===== config.mk =====
export PLATFORM = ihp-sg13g2
export DESIGN_NAME = operand_fetch_stage
export DESIGN_NICKNAME = d
export VERILOG_FILES = /design/src/rtl/operand_fetch_stage.sv
export SDC_FILE = /design/constraint.sdc
export NUM_CORES = 1
export LEC_CHECK = 0
export BUFFER_PORTS_ARGS = -buffer_cell sg13g2_buf_2
export CORE_MARGIN = 24
export CORE_UTILIZATION = 38
export CTS_BUF_LIST = sg13g2_buf_8
export DETAILED_ROUTE_END_ITERATION = 8
export PLACE_DENSITY_LB_ADDON = 0.1
export RECOVER_POWER = 50
export SYNTH_ARGS = -nofsm -noshare
export SYNTH_HDL_FRONTEND = slang
export SYNTH_SLANG_ARGS = --single-unit
export TNS_END_PERCENT = 30

===== constraint.sdc =====
create_clock -name clk -period 1.5 [get_ports clk]
set_input_delay 0.075 -clock clk [delete_from_list [all_inputs] [get_ports clk]]
set_output_delay 0.075 -clock clk [all_outputs]
set_load 0.02 [all_outputs]

===== src/rtl/operand_fetch_stage.sv =====
// rtl/operand_fetch_stage.sv - ID/EX operand stage: EX/MEM/WB forwarding, load-use stall, write-back port
module operand_fetch_stage (
  input  logic        clk,
  input  logic        rst_n,
  input  logic        issue_valid,
  input  logic [3:0]  rs_a,
  input  logic [3:0]  rs_b,
  input  logic [3:0]  rd,
  input  logic        rd_we,
  input  logic        is_load,
  input  logic        flush,
  input  logic [15:0] rf_data_a,
  input  logic [15:0] rf_data_b,
  input  logic [15:0] ex_result,
  input  logic [15:0] mem_result,
  output logic        stall,
  output logic        ex_valid,
  output logic [15:0] ex_op_a,
  output logic [15:0] ex_op_b,
  output logic        rf_write,
  output logic [3:0]  rf_addr,
  output logic [15:0] rf_data
);

  logic        ex_v_q, ex_we_q, ex_ld_q;
  logic [3:0]  ex_rd_q;
  logic        mem_v_q, mem_we_q, mem_ld_q;
  logic [3:0]  mem_rd_q;
  logic [15:0] mem_data_q;
  logic        wb_v_q, wb_we_q;
  logic [3:0]  wb_rd_q;
  logic [15:0] wb_data_q;
  logic [15:0] op_a_q, op_b_q;

  logic        ex_v_d, ex_we_d, ex_ld_d;
  logic [3:0]  ex_rd_d;
  logic [15:0] op_a_d, op_b_d;
  logic [15:0] mem_fwd;
  logic        ex_hit_a, ex_hit_b, mem_hit_a, mem_hit_b, wb_hit_a, wb_hit_b;
  logic        accept;

  assign mem_fwd = mem_ld_q ? mem_result : mem_data_q;

  assign ex_hit_a  = ex_v_q  & ex_we_q  & (ex_rd_q  == rs_a) & (rs_a != 4'd0);
  assign ex_hit_b  = ex_v_q  & ex_we_q  & (ex_rd_q  == rs_b) & (rs_b != 4'd0);
  assign mem_hit_a = mem_v_q & mem_we_q & (mem_rd_q == rs_a) & (rs_a != 4'd0);
  assign mem_hit_b = mem_v_q & mem_we_q & (mem_rd_q == rs_b) & (rs_b != 4'd0);
  assign wb_hit_a  = wb_v_q  & wb_we_q  & (wb_rd_q  == rs_a) & (rs_a != 4'd0);
  assign wb_hit_b  = wb_v_q  & wb_we_q  & (wb_rd_q  == rs_b) & (rs_b != 4'd0);

  // A load in EX has no data yet; one cycle later it is forwarded from mem_result.
  assign stall  = issue_valid & ~flush & ex_ld_q & (ex_hit_a | ex_hit_b);
  assign accept = issue_valid & ~flush & ~stall;

  // Youngest producer wins; R0 reads as zero.
  always_comb begin
    op_a_d = rf_data_a;
    if (rs_a == 4'd0)              op_a_d = 16'h0000;
    else if (ex_hit_a && !ex_ld_q) op_a_d = ex_result;
    else if (mem_hit_a)            op_a_d = mem_fwd;
    else if (wb_hit_a)             op_a_d = wb_data_q;
  end

  always_comb begin
    op_b_d = rf_data_b;
    if (rs_b == 4'd0)              op_b_d = 16'h0000;
    else if (ex_hit_b && !ex_ld_q) op_b_d = ex_result;
    else if (mem_hit_b)            op_b_d = mem_fwd;
    else if (wb_hit_b)             op_b_d = wb_data_q;
  end

  always_comb begin
    ex_v_d  = 1'b0;
    ex_we_d = 1'b0;
    ex_ld_d = 1'b0;
    ex_rd_d = 4'd0;
    if (accept) begin
      ex_v_d  = 1'b1;
      ex_we_d = rd_we;
      ex_ld_d = is_load;
      ex_rd_d = rd;
    end
  end

  always_ff @(posedge clk or negedge rst_n) begin
    if (!rst_n) begin
      ex_v_q     <= 1'b0;
      ex_we_q    <= 1'b0;
      ex_ld_q    <= 1'b0;
      ex_rd_q    <= 4'd0;
      mem_v_q    <= 1'b0;
      mem_we_q   <= 1'b0;
      mem_ld_q   <= 1'b0;
      mem_rd_q   <= 4'd0;
      mem_data_q <= 16'h0000;
      wb_v_q     <= 1'b0;
      wb_we_q    <= 1'b0;
      wb_rd_q    <= 4'd0;
      wb_data_q  <= 16'h0000;
      op_a_q     <= 16'h0000;
      op_b_q     <= 16'h0000;
    end else begin
      wb_v_q     <= mem_v_q;
      wb_we_q    <= mem_we_q;
      wb_rd_q    <= mem_rd_q;
      wb_data_q  <= mem_fwd;
      mem_v_q    <= ex_v_q;
      mem_we_q   <= ex_we_q;
      mem_ld_q   <= ex_ld_q;
      mem_rd_q   <= ex_rd_q;
      mem_data_q <= ex_result;
      ex_v_q     <= ex_v_d;
      ex_we_q    <= ex_we_d;
      ex_ld_q    <= ex_ld_d;
      ex_rd_q    <= ex_rd_d;
      if (accept) begin
        op_a_q <= op_a_d;
        op_b_q <= op_b_d;
      end
    end
  end

  assign ex_valid = ex_v_q;
  assign ex_op_a  = op_a_q;
  assign ex_op_b  = op_b_q;
  assign rf_write = wb_v_q & wb_we_q & (wb_rd_q != 4'd0);
  assign rf_addr  = wb_rd_q;
  assign rf_data  = wb_data_q;

endmodule


==> impl_metrics.csv, run 1 <==
group,metric,value,unit
clock_tree,cts_max_path_buffers,2,
drt,vias_per_cell,6.09,
clock_tree,cts_buffers,17,
clock_tree,cts_root_buf,"buf_8",
global_routing,antenna_found_initial,0,
place,dpl.hpwl,15900,µm
global_routing,grt_pass1_wl,29400,µm
sta,setup_ws,0.129,ns
run_status,violations,"max-fanout violations",
place,gp_congestion,0.540,
global_routing,grt_overflow_total,0,
logic_synthesis,syn_area,7240,µm²
logic_synthesis,syn_nets,438,
global_routing,track_usage,7.87,%
finish,layout-drive-gt1-share,27.0,%
die,core_region_area,18200,µm²
finish,final.fill_count,1061,
finish,seq_area,4120,µm²
clock_tree,clkSlewWorstSetupHoldPaths,0.03,ns
logic_synthesis,synth.distinct_cells,28,
die,die-area,34600,µm²
sta,hold_violations,0,
power_and_ir_drop,total_leakage_power,604,nW
power_and_ir_drop,p_per_area,564,nW/µm²
global_routing,grt_pass1_vias,3836,
finish,multi_input_area,2840,µm²
sta,worstMarginPinSlew,0.311,ns
clock_tree,clk_latency,0.23,ns
critical_path,critical_path_class,"reg2reg",
die,ioPinCount,137,
critical_path,cpPeakStageDelay,0.26,ns
die,die_h,186,µm
die,rows,35,
sta,drv_fanout,1,
sta,timing.final.crit_share,91.4,%
logic_synthesis,netlist_instances,356,
sta,drv_slew,0,
drt,drt_iter0_markers,157,
logic_synthesis,yosysSeqAreaShare,56.8,%
critical_path,endpoint_kind,"flop",
logic_synthesis,synth_area_leader_cell,"dfrbpq_1",
finish,diodes,0,
drt,dr.pass1.iters,4,
sta,min_period,1.37,ns
job,drv_cap,0,
sta,max_freq,729,MHz
logic_synthesis,yosys_warnings,1,
sta,setup_violations,0,
drt,ant_nets,0,
sta,finClkSkew,0.00855,ns
logic_synthesis,synth_common_cells,"dfrbpq_1 (84), o21ai_1 (81), a22oi_1 (32), mux2_1 (32), nor2_1 (19)",
clock_tree,cts_sinks,84,
drt,wl_per_cell,35.4,µm
power_and_ir_drop,vdd_ir_drop_max,7.71,mV
logic_synthesis,synth_flop_cell,"dfrbpq_1",
clock_tree,h-tree-depth,4,
hold_path,hp-class,"in2reg",
logic_synthesis,synthTopCellsByArea,"dfrbpq_1 (57%), o21ai_1 (10%), mux2_1 (8.0%), a22oi_1 (4.8%), xor2_1 (2.6%)",
sta,whs,0.0822,ns
critical_path,critical_path.cell_chain,"nor4_2, nor3_2, buf_1, nand2_1, and3_1, buf_1, o21ai_1, o21ai_1",
die,start_util,39.7,%
global_routing,grt_max_degree,17,
logic_synthesis,yosysMostFrequentCell,"dfrbpq_1",
drt,drc,0,
sta,relSlewSlack,87.6,%
die,die_w,186,µm
die,taps,0,
finish,syn2layout_area_growth,30.7,%
critical_path,cp_max_fo,8,
drt,wl,20300,µm
critical_path,worst_ep_arrival_time,1.47,ns
logic_synthesis,syn_area_per_cell,20.3,µm²
finish,fin_nets,646,
logic_synthesis,synth_top_area_share,56.8,%
critical_path,crit_required,1.60,ns
drt,via_count,3497,
place,dp_slack,0.0802,ns
critical_path,start_kind,"flop",
clock_tree,tritoncts,"done",
logic_synthesis,ys_ff_latch,84,
critical_path,crit_path_top_delay_cell,"buf_1",
run_status,status,"finished, violations left",
place,numPortBuffers,136,
==> worst max-delay path: cells and delay by family, from the launching register on <==
family | cells | cell delay (ns)
AOI/OAI and AO/OA | 2 | 0.21
DFF | 1 | 0.22
and+or+nand+nor | 4 | 0.47
buffers and inverters | 2 | 0.34
==> path summary, 6_finish.rpt <==
kind | to | cells after the start | slack [ns] | from
max in group asynchronous | ex_op_b[1] | 3 | 0.74 | rst_n
setup reg to reg | ex_op_a[5] | 8 | 0.13 | ex_rd_q[0]
hold / removal | rf_data[15] | 2 | 0.08 | mem_result[15]
setup / recovery | ex_op_a[5] | 8 | 0.13 | ex_rd_q[0]
min in group asynchronous | mem_data_q[7] | 1 | 0.21 | rst_n
hold reg to reg | wb_v_q | 0 | 0.20 | mem_v_q
==> timing repair <==
item,CTS,global route
setup buffers,0,5
endpoints found under the hold margin,22,0
setup endpoints to repair,0,28
resized for setup,0,3
hold buffers,22,0
==> sequential cells by signal (all words and copies together) (netlist names) <==
signal / count
ex_op_a: 16
ex_op_b: 16
mem_data_q: 16
rf_data: 16
ex_rd_q: 4
mem_rd_q: 4
rf_addr: 4
ex_ld_q: 1
ex_valid: 1
ex_we_q: 1
mem_ld_q: 1
mem_v_q: 1
mem_we_q: 1
wb_v_q: 1
wb_we_q: 1
==> cells by family (layout without fill, tap and decap cells) <==
kind of cell,Yosys count,count (layout),synth area share [%]
AOI/OAI and AO/OA,116,116,15.4
DFF,84,84,56.8
and+or+nand+nor,77,77,10.8
muxes,32,32,8.02
xor gates and xnor gates,24,24,4.81
buffers and inverters,23,241,4.16
==> layer usage <==
layer | track usage (%) | up-vias | wire [µm] | share of wire [%]
Metal1 | - | 1782 | - | -
Metal2 | 17.8 | 1670 | 10100 | 50
Metal3 | 14.0 | 43 | 9960 | 49
Metal4 | 0 | 2 | 218 | 1.1
Metal5 | 0 | - | 6 | 0.030
==> cells in the final DEF (no fill, tap or decap), drive strengths merged <==
| cell type | count |
|---|---|
| a21o | 1 |
| a21oi | 2 |
| a22oi | 32 |
| and2 | 7 |
| and3 | 3 |
| buf | 205 |
| dfrbpq | 84 |
| dlygate4sd3 | 22 |
| inv | 14 |
| mux2 | 32 |
| nand2 | 6 |
| nand2b | 19 |
| nand3 | 3 |
| nand4 | 1 |
| nor2 | 20 |
| nor3 | 5 |
| nor4 | 11 |
| o21ai | 81 |
| or2 | 2 |
| xnor2 | 11 |
| xor2 | 13 |
==> metrics by stage <==
step	TNS [ns]	cells	power, mW	utilization [%]	cell area (µm²)
finish	0	574	5.34	51.9	9470
global route	-0.0215	574	5.49	51.9	9470
CTS	0	569	5.37	51.9	9470
detailed placement	0	518	3.88	47.4	8640
global placement	0	518	3.88	47.4	8640
floorplan	0	356	3.56	-	7240
==> final cells by class <==
cell class	instances	share of cell area [%]
clock inverter	12	0.690
clock buffer	17	4.24
sequential	84	43.5
inverter	2	0.115
multi-input combinational	249	30.0
timing repair buffer	210	21.5
==> report_power, final <==
part	total [mW]	internal, mW	switching, mW
Clock	1.46	0.849	0.611
Combinational	0.594	0.274	0.320
Sequential	3.28	3.21	0.0755
No activity file was read; power rests on OpenSTA's default activity.
==> run 2, diff against run 1 <==
--- a/config.mk
+++ b/config.mk
@@ -5,11 +5,11 @@
 export SDC_FILE = /design/constraint.sdc
 export NUM_CORES = 1
 export LEC_CHECK = 0
-export BUFFER_PORTS_ARGS = -buffer_cell sg13g2_buf_2
 export CORE_MARGIN = 24
 export CORE_UTILIZATION = 38
 export CTS_BUF_LIST = sg13g2_buf_8
 export DETAILED_ROUTE_END_ITERATION = 8
+export DONT_BUFFER_PORTS = 1
 export PLACE_DENSITY_LB_ADDON = 0.1
 export RECOVER_POWER = 50
 export SYNTH_ARGS = -nofsm -noshare
==> run 2 against run 1 <==
Compared with the run above:
- the flow still finishes with violations (max-fanout violations)
- register-to-register slack hardly changed
- power is 2.6% lower
- count of clock-buffer cells in the layout stayed put
- worst setup slack worse by 0.012 ns
- routed wire length is 1.7% lower
- via count is 12% lower
- hold slack worse by 0.065 ns
- fmax is 0.89% lower
- critical endpoint is now ex_op_a[14]
==> impl_metrics.csv, run 2 (synthesis gave the netlist of run 1 again) <==
group,metric,value,unit
run_status,status,"finished, violations left",
run_status,violations,"max-fanout violations",
sta,timing.final.crit_share,92.2,%
critical_path,worst_ep_arrival_time,1.47,ns
clock_tree,clk_latency,0.23,ns
finish,final_common_cell,"dfrbpq_1",
clock_tree,h-tree-depth,4,
clock_tree,cts_max_path_buffers,2,
global_routing,grt_pass1_wl,26900,µm
power_and_ir_drop,p_per_area,615,nW/µm²
place,placed_cells,372,
die,die-area,34600,µm²
place,numPortBuffers,0,
clock_tree,cts_root_buf,"buf_8",
sta,max_freq,723,MHz
power_and_ir_drop,p_int,4.23,mW
sta,drv_slew,0,
drt,wl,20000,µm
place,gp_congestion,0.536,
hold_path,hp-class,"in2reg",
power_and_ir_drop,swShare,18.5,%
power_and_ir_drop,seq_power_share,65.1,%
finish,layout-drive-gt1-share,9.38,%
die,taps,0,
sta,drv_fanout,3,
finish,fin_util,46.4,%
critical_path,start_kind,"flop",
global_routing,track_usage,7.45,%
clock_tree,cts_sinks,84,
clock_tree,tritoncts,"done",
global_routing,grt_max_degree,43,
sta,setup_violations,0,
critical_path,crit_required,1.59,ns
global_routing,antenna_found_initial,0,
sta,worstMarginPinSlew,0.646,ns
global_routing,grt_overflow_total,0,
power_and_ir_drop,p_comb_share,6.7,%
finish,fin_nets,520,
job,drv_cap,0,
sta,min_period,1.38,ns
drt,wl_per_cell,44.6,µm
power_and_ir_drop,pwr-share-clk,28.2,%
drt,via_count,3085,
drt,ant_nets,0,
power_and_ir_drop,total_leakage_power,668,nW
die,ioPinCount,137,
global_routing,grt_pass1_vias,3237,
die,start_util,39.7,%
power_and_ir_drop,vdd_ir_drop_max,7.69,mV
sta,hold_violations,0,
critical_path,endpoint_kind,"flop",
die,die_w,186,µm
sta,setup_tns,0,ns
sta,relSlewSlack,74.2,%
sta,finClkSkew,0.00430,ns
drt,drc,0,
finish,final_cells,448,
clock_tree,cts_buffers,17,
finish,final_cell_mix,"dfrbpq_1 (84), o21ai_1 (81), dlygate4sd3_1 (37)",
place,dpl.hpwl,14400,µm
drt,dr.pass1.iters,4,
critical_path,critical_path_class,"reg2reg",
finish,diodes,0,
power_and_ir_drop,power,5.20,mW
drt,vias_per_cell,6.89,
die,core_region_area,18200,µm²
finish,syn2layout_area_growth,16.7,%
die,rows,35,
critical_path,cp_max_fo,8,
die,die_h,186,µm
power_and_ir_drop,power_switching,0.962,mW
clock_tree,clkSlewWorstSetupHoldPaths,0.03,ns
drt,drt_iter0_markers,199,
[run 2: cell types whose count changed in the layout (fill, tap and decap cells not counted), sizes merged]
cell	change
buf	-141
dlygate4sd3	+15
[run 2: path summary, 6_finish.rpt]
check | end | cells past startpoint | start | slack, ns
hold reg to reg | mem_we_q | 0 | ex_we_q | 0.20
setup / recovery | ex_op_a[14] | 7 | ex_rd_q[0] | 0.12
max in group asynchronous | rf_addr[0] | 5 | rst_n | 0.30
min in group asynchronous | mem_data_q[10] | 1 | rst_n | 0.38
hold / removal | rf_data[3] | 1 | mem_result[3] | 0.02
setup reg to reg | ex_op_a[14] | 7 | ex_rd_q[0] | 0.12
[run 2: routing by layer]
metal | wire length (µm) | global-route usage, % | share of wire, % | up-vias
Metal5 | 0 | 0 | 0 | -
Metal4 | 404 | 0.0392 | 2.0 | 0
Metal3 | 9860 | 13.0 | 49 | 57
Metal2 | 9700 | 17.2 | 49 | 1499
Metal1 | - | - | - | 1529
[run 2: what timing repair did]
| item | CTS | global route |
|---|---|---|
| setup endpoints to repair | 0 | 15 |
| hold endpoints to repair | 78 | 8 |
| setup buffers | 0 | 3 |
| hold buffers | 29 | 8 |
| gates resized for setup | 0 | 2 |
[run 2: power by group through the flow]
stage | clock network (mW) | logic, mW | registers, mW
6_report | 1.47 | 0.349 | 3.38
5_1_grt | 1.58 | 0.381 | 3.40
4_1_cts | 1.50 | 0.314 | 3.39
3_5_place_dp | 0 | 0.240 | 3.42
3_3_place_gp | 0 | 0.238 | 3.42
2_1_floorplan | 0 | 0.194 | 3.37
[run 2: critical path, cell delays in order (launching register included)]
cell,delay (ns)
dfrbpq_1,0.21
xor2_1,0.12
nor4_2,0.19
nand2_1,0.15
nor4_2,0.18
buf_2,0.22
a22oi_1,0.10
o21ai_1,0.07
[run 2: through the flow]
step           hold WS [ns]  area [µm²]  worst slack, ns
2_1_floorplan         0.107        7240            0.177
3_3_place_gp          0.108        7300           0.0795
3_5_place_dp          0.108        7300           0.0567
4_1_cts            0.000913        8240           0.0443
5_1_grt            0.000355        8450         -0.00587
6_report             0.0175        8450            0.117
[run 2: layout make-up]
type | instances | area, µm²
repair buffers | 84 | 1020
inverters | 2 | 10.9
fillers | 1039 | 9770
flip-flops and latches | 84 | 4120
clock inverters | 12 | 65.3
clock buffers | 17 | 401
multi-input cells | 249 | 2840
==> run 3, diff against run 2 <==
--- a/config.mk
+++ b/config.mk
@@ -6,10 +6,12 @@
 export NUM_CORES = 1
 export LEC_CHECK = 0
 export CORE_MARGIN = 24
-export CORE_UTILIZATION = 38
+export CORE_UTILIZATION = 40
 export CTS_BUF_LIST = sg13g2_buf_8
+export CTS_CLUSTER_DIAMETER = 150
 export DETAILED_ROUTE_END_ITERATION = 8
 export DONT_BUFFER_PORTS = 1
+export GPL_TIMING_DRIVEN = 1
 export PLACE_DENSITY_LB_ADDON = 0.1
 export RECOVER_POWER = 50
 export SYNTH_ARGS = -nofsm -noshare
==> run 3 against run 2 <==
Compared with the run above:
- the run ends with negative hold slack, max-fanout violations unresolved
- worst setup slack got worse by 0.0099 ns
- critical path depth increased by 1
- sequential share of layout area decreased by 0.16 points
- core utilization increased by 2.7 points
- clock power about the same
- register-to-register slack about the same
- non-clock buffer count unchanged
- flip-flop and latch count unchanged
- final cell count unchanged
- count of clock-buffer cells in the layout unchanged
==> impl_metrics.csv, run 3 (synthesis gave the netlist of run 1 again) <==
group,metric,value,unit
sta,drv_slew,0,
power_and_ir_drop,swShare,18.3,%
finish,final_cell_mix,"dfrbpq_1 (84), o21ai_1 (81), dlygate4sd3_1 (42)",
run_status,status,"finished, violations left",
critical_path,critical_path_class,"reg2reg",
critical_path,endpoint_kind,"flop",
clock_tree,tritoncts,"done",
sta,finClkSkew,0.00803,ns
place,numPortBuffers,0,
critical_path,crit_required,1.60,ns
sta,hold_violations,38,
power_and_ir_drop,pwr-share-clk,28.3,%
die,ioPinCount,137,
critical_path,cpPeakStageDelay,0.23,ns
clock_tree,cts_max_path_buffers,2,
drt,drt-metal2-wl,9930,µm
die,taps,0,
critical_path,crit_path_top_delay_cell,"nand4_1",
sta,whs,-0.0358,ns
global_routing,antenna_found_initial,0,
clock_tree,cts_root_buf,"buf_8",
clock_tree,cts_sinks,84,
global_routing,grt_overflow_total,0,
drt,ant_nets,0,
die,core_region_area,17300,µm²
drt,via_count,3083,
critical_path,start_kind,"flop",
sta,worstMarginPinSlew,0.322,ns
drt,wl,19500,µm
clock_tree,clkSlewWorstSetupHoldPaths,0.03,ns
finish,multi_input_area,2830,µm²
sta,setup_tns,0,ns
finish,final_cells,448,
drt,drc,0,
global_routing,grt_pass1_vias,3210,
place,gp_congestion,0.558,
power_and_ir_drop,seq_power_share,65.2,%
power_and_ir_drop,total_leakage_power,604,nW
place,placed_cells,371,
critical_path,worst_ep_arrival_time,1.49,ns
clock_tree,h-tree-depth,4,
power_and_ir_drop,p_per_area,612,nW/µm²
clock_tree,clk_latency,0.23,ns
power_and_ir_drop,p_comb_share,6.4,%
place,dpl.hpwl,14100,µm
finish,fin_nets,520,
die,die_w,183,µm
hold_path,hp-class,"in2async",
sta,max_freq,718,MHz
global_routing,track_usage,7.66,%
die,die-area,33300,µm²
global_routing,grt_max_degree,58,
sta,min_period,1.39,ns
sta,drv_fanout,2,
finish,fin_util,49.1,%
drt,vias_per_cell,6.88,
power_and_ir_drop,p_int,4.24,mW
sta,setup_violations,0,
power_and_ir_drop,power_switching,0.949,mW
drt,route.metal3.wl,9140,µm
drt,dr.pass1.iters,4,
die,die_h,183,µm
die,rows,34,
drt,metal4_length,438,µm
drt,wl_per_cell,43.6,µm
sta,grt_setup_unrepaired,"no",
finish,seq_area,4120,µm²
job,drv_cap,0,
drt,drt_iter0_markers,213,
finish,diodes,0,
critical_path,cp_max_fo,8,
run_status,violations,"negative hold slack, max-fanout violations",
finish,final.fill_count,983,
die,start_util,41.9,%
sta,relSlewSlack,87.1,%
power_and_ir_drop,vdd_ir_drop_max,4.07,mV
finish,syn2layout_area_growth,17.1,%
global_routing,grt_pass1_wl,27200,µm
power_and_ir_drop,power,5.19,mW
critical_path,critical_path.cell_chain,"xor2_1, nor3_1, nand4_1, buf_2, buf_1, mux2_1, nor2_1, o21ai_1",
finish,layout-drive-gt1-share,10.0,%
sta,timing.final.crit_share,92.9,%
clock_tree,cts_buffers,17,
finish,final_common_cell,"dfrbpq_1",
## run 3: layout make-up
class,instances,area share (%)
clock buffers,17,4.73
multi-input cells,249,33.3
clock inverters,12,0.770
inverters,2,0.128
flip-flops and latches,84,48.5
repair buffers,84,12.5
## run 3: repair_timing
action,in CTS,in global routing
hold buffers,29,13
setup buffers,0,3
gates resized for setup,0,4
setup endpoints to repair,0,22
endpoints found under the hold margin,65,17
## run 3: worst max-delay path: cells and delay by family, from the launching register on
family,cells,cell delay [ns]
mux,1,0.14
flops,1,0.22
xor+xnor,1,0.12
buf+inv,2,0.34
compound gates,1,0.09
simple gates,3,0.35
## run 3: routing by layer
metal	GRT usage, %	vias to the layer above	part of all wire, %
Metal5	0	-	0.015
Metal2	18.8	1472	51
Metal1	-	1535	-
Metal3	12.6	74	47
Metal4	0	2	2.2
## run 3: path summary, 6_finish.rpt
kind                               start    endpoint  slack (ns)  cells past startpoint
setup / recovery              rf_addr[3]  ex_op_a[4]        0.11                      8
hold / removal                     rst_n  rf_data[4]       -0.04                      0
setup reg to reg              rf_addr[3]  ex_op_a[4]        0.11                      8
hold reg to reg                  ex_we_q    mem_we_q        0.21                      0
max in group asynchronous          rst_n  ex_op_b[7]        0.81                      2
min in group clk           mem_result[8]  rf_data[8]        0.02                      1
## run 3: through the flow
step,cell area [µm²],setup slack (ns)
finish,8480,0.107
global route,8480,0.00405
CTS,8200,0.0683
detailed placement,7260,0.0804
global placement,7260,0.0950
floorplan,7240,0.177
## run 3: power groups by stage
| stage | clock (mW) | combinational [mW] | sequential, mW |
|---|---|---|---|
| 5_1_grt | 1.60 | 0.368 | 3.41 |
| 3_3_place_gp | 0 | 0.232 | 3.42 |
| 6_report | 1.47 | 0.334 | 3.39 |
| 3_5_place_dp | 0 | 0.235 | 3.42 |
| 2_1_floorplan | 0 | 0.194 | 3.37 |
| 4_1_cts | 1.50 | 0.302 | 3.39 |
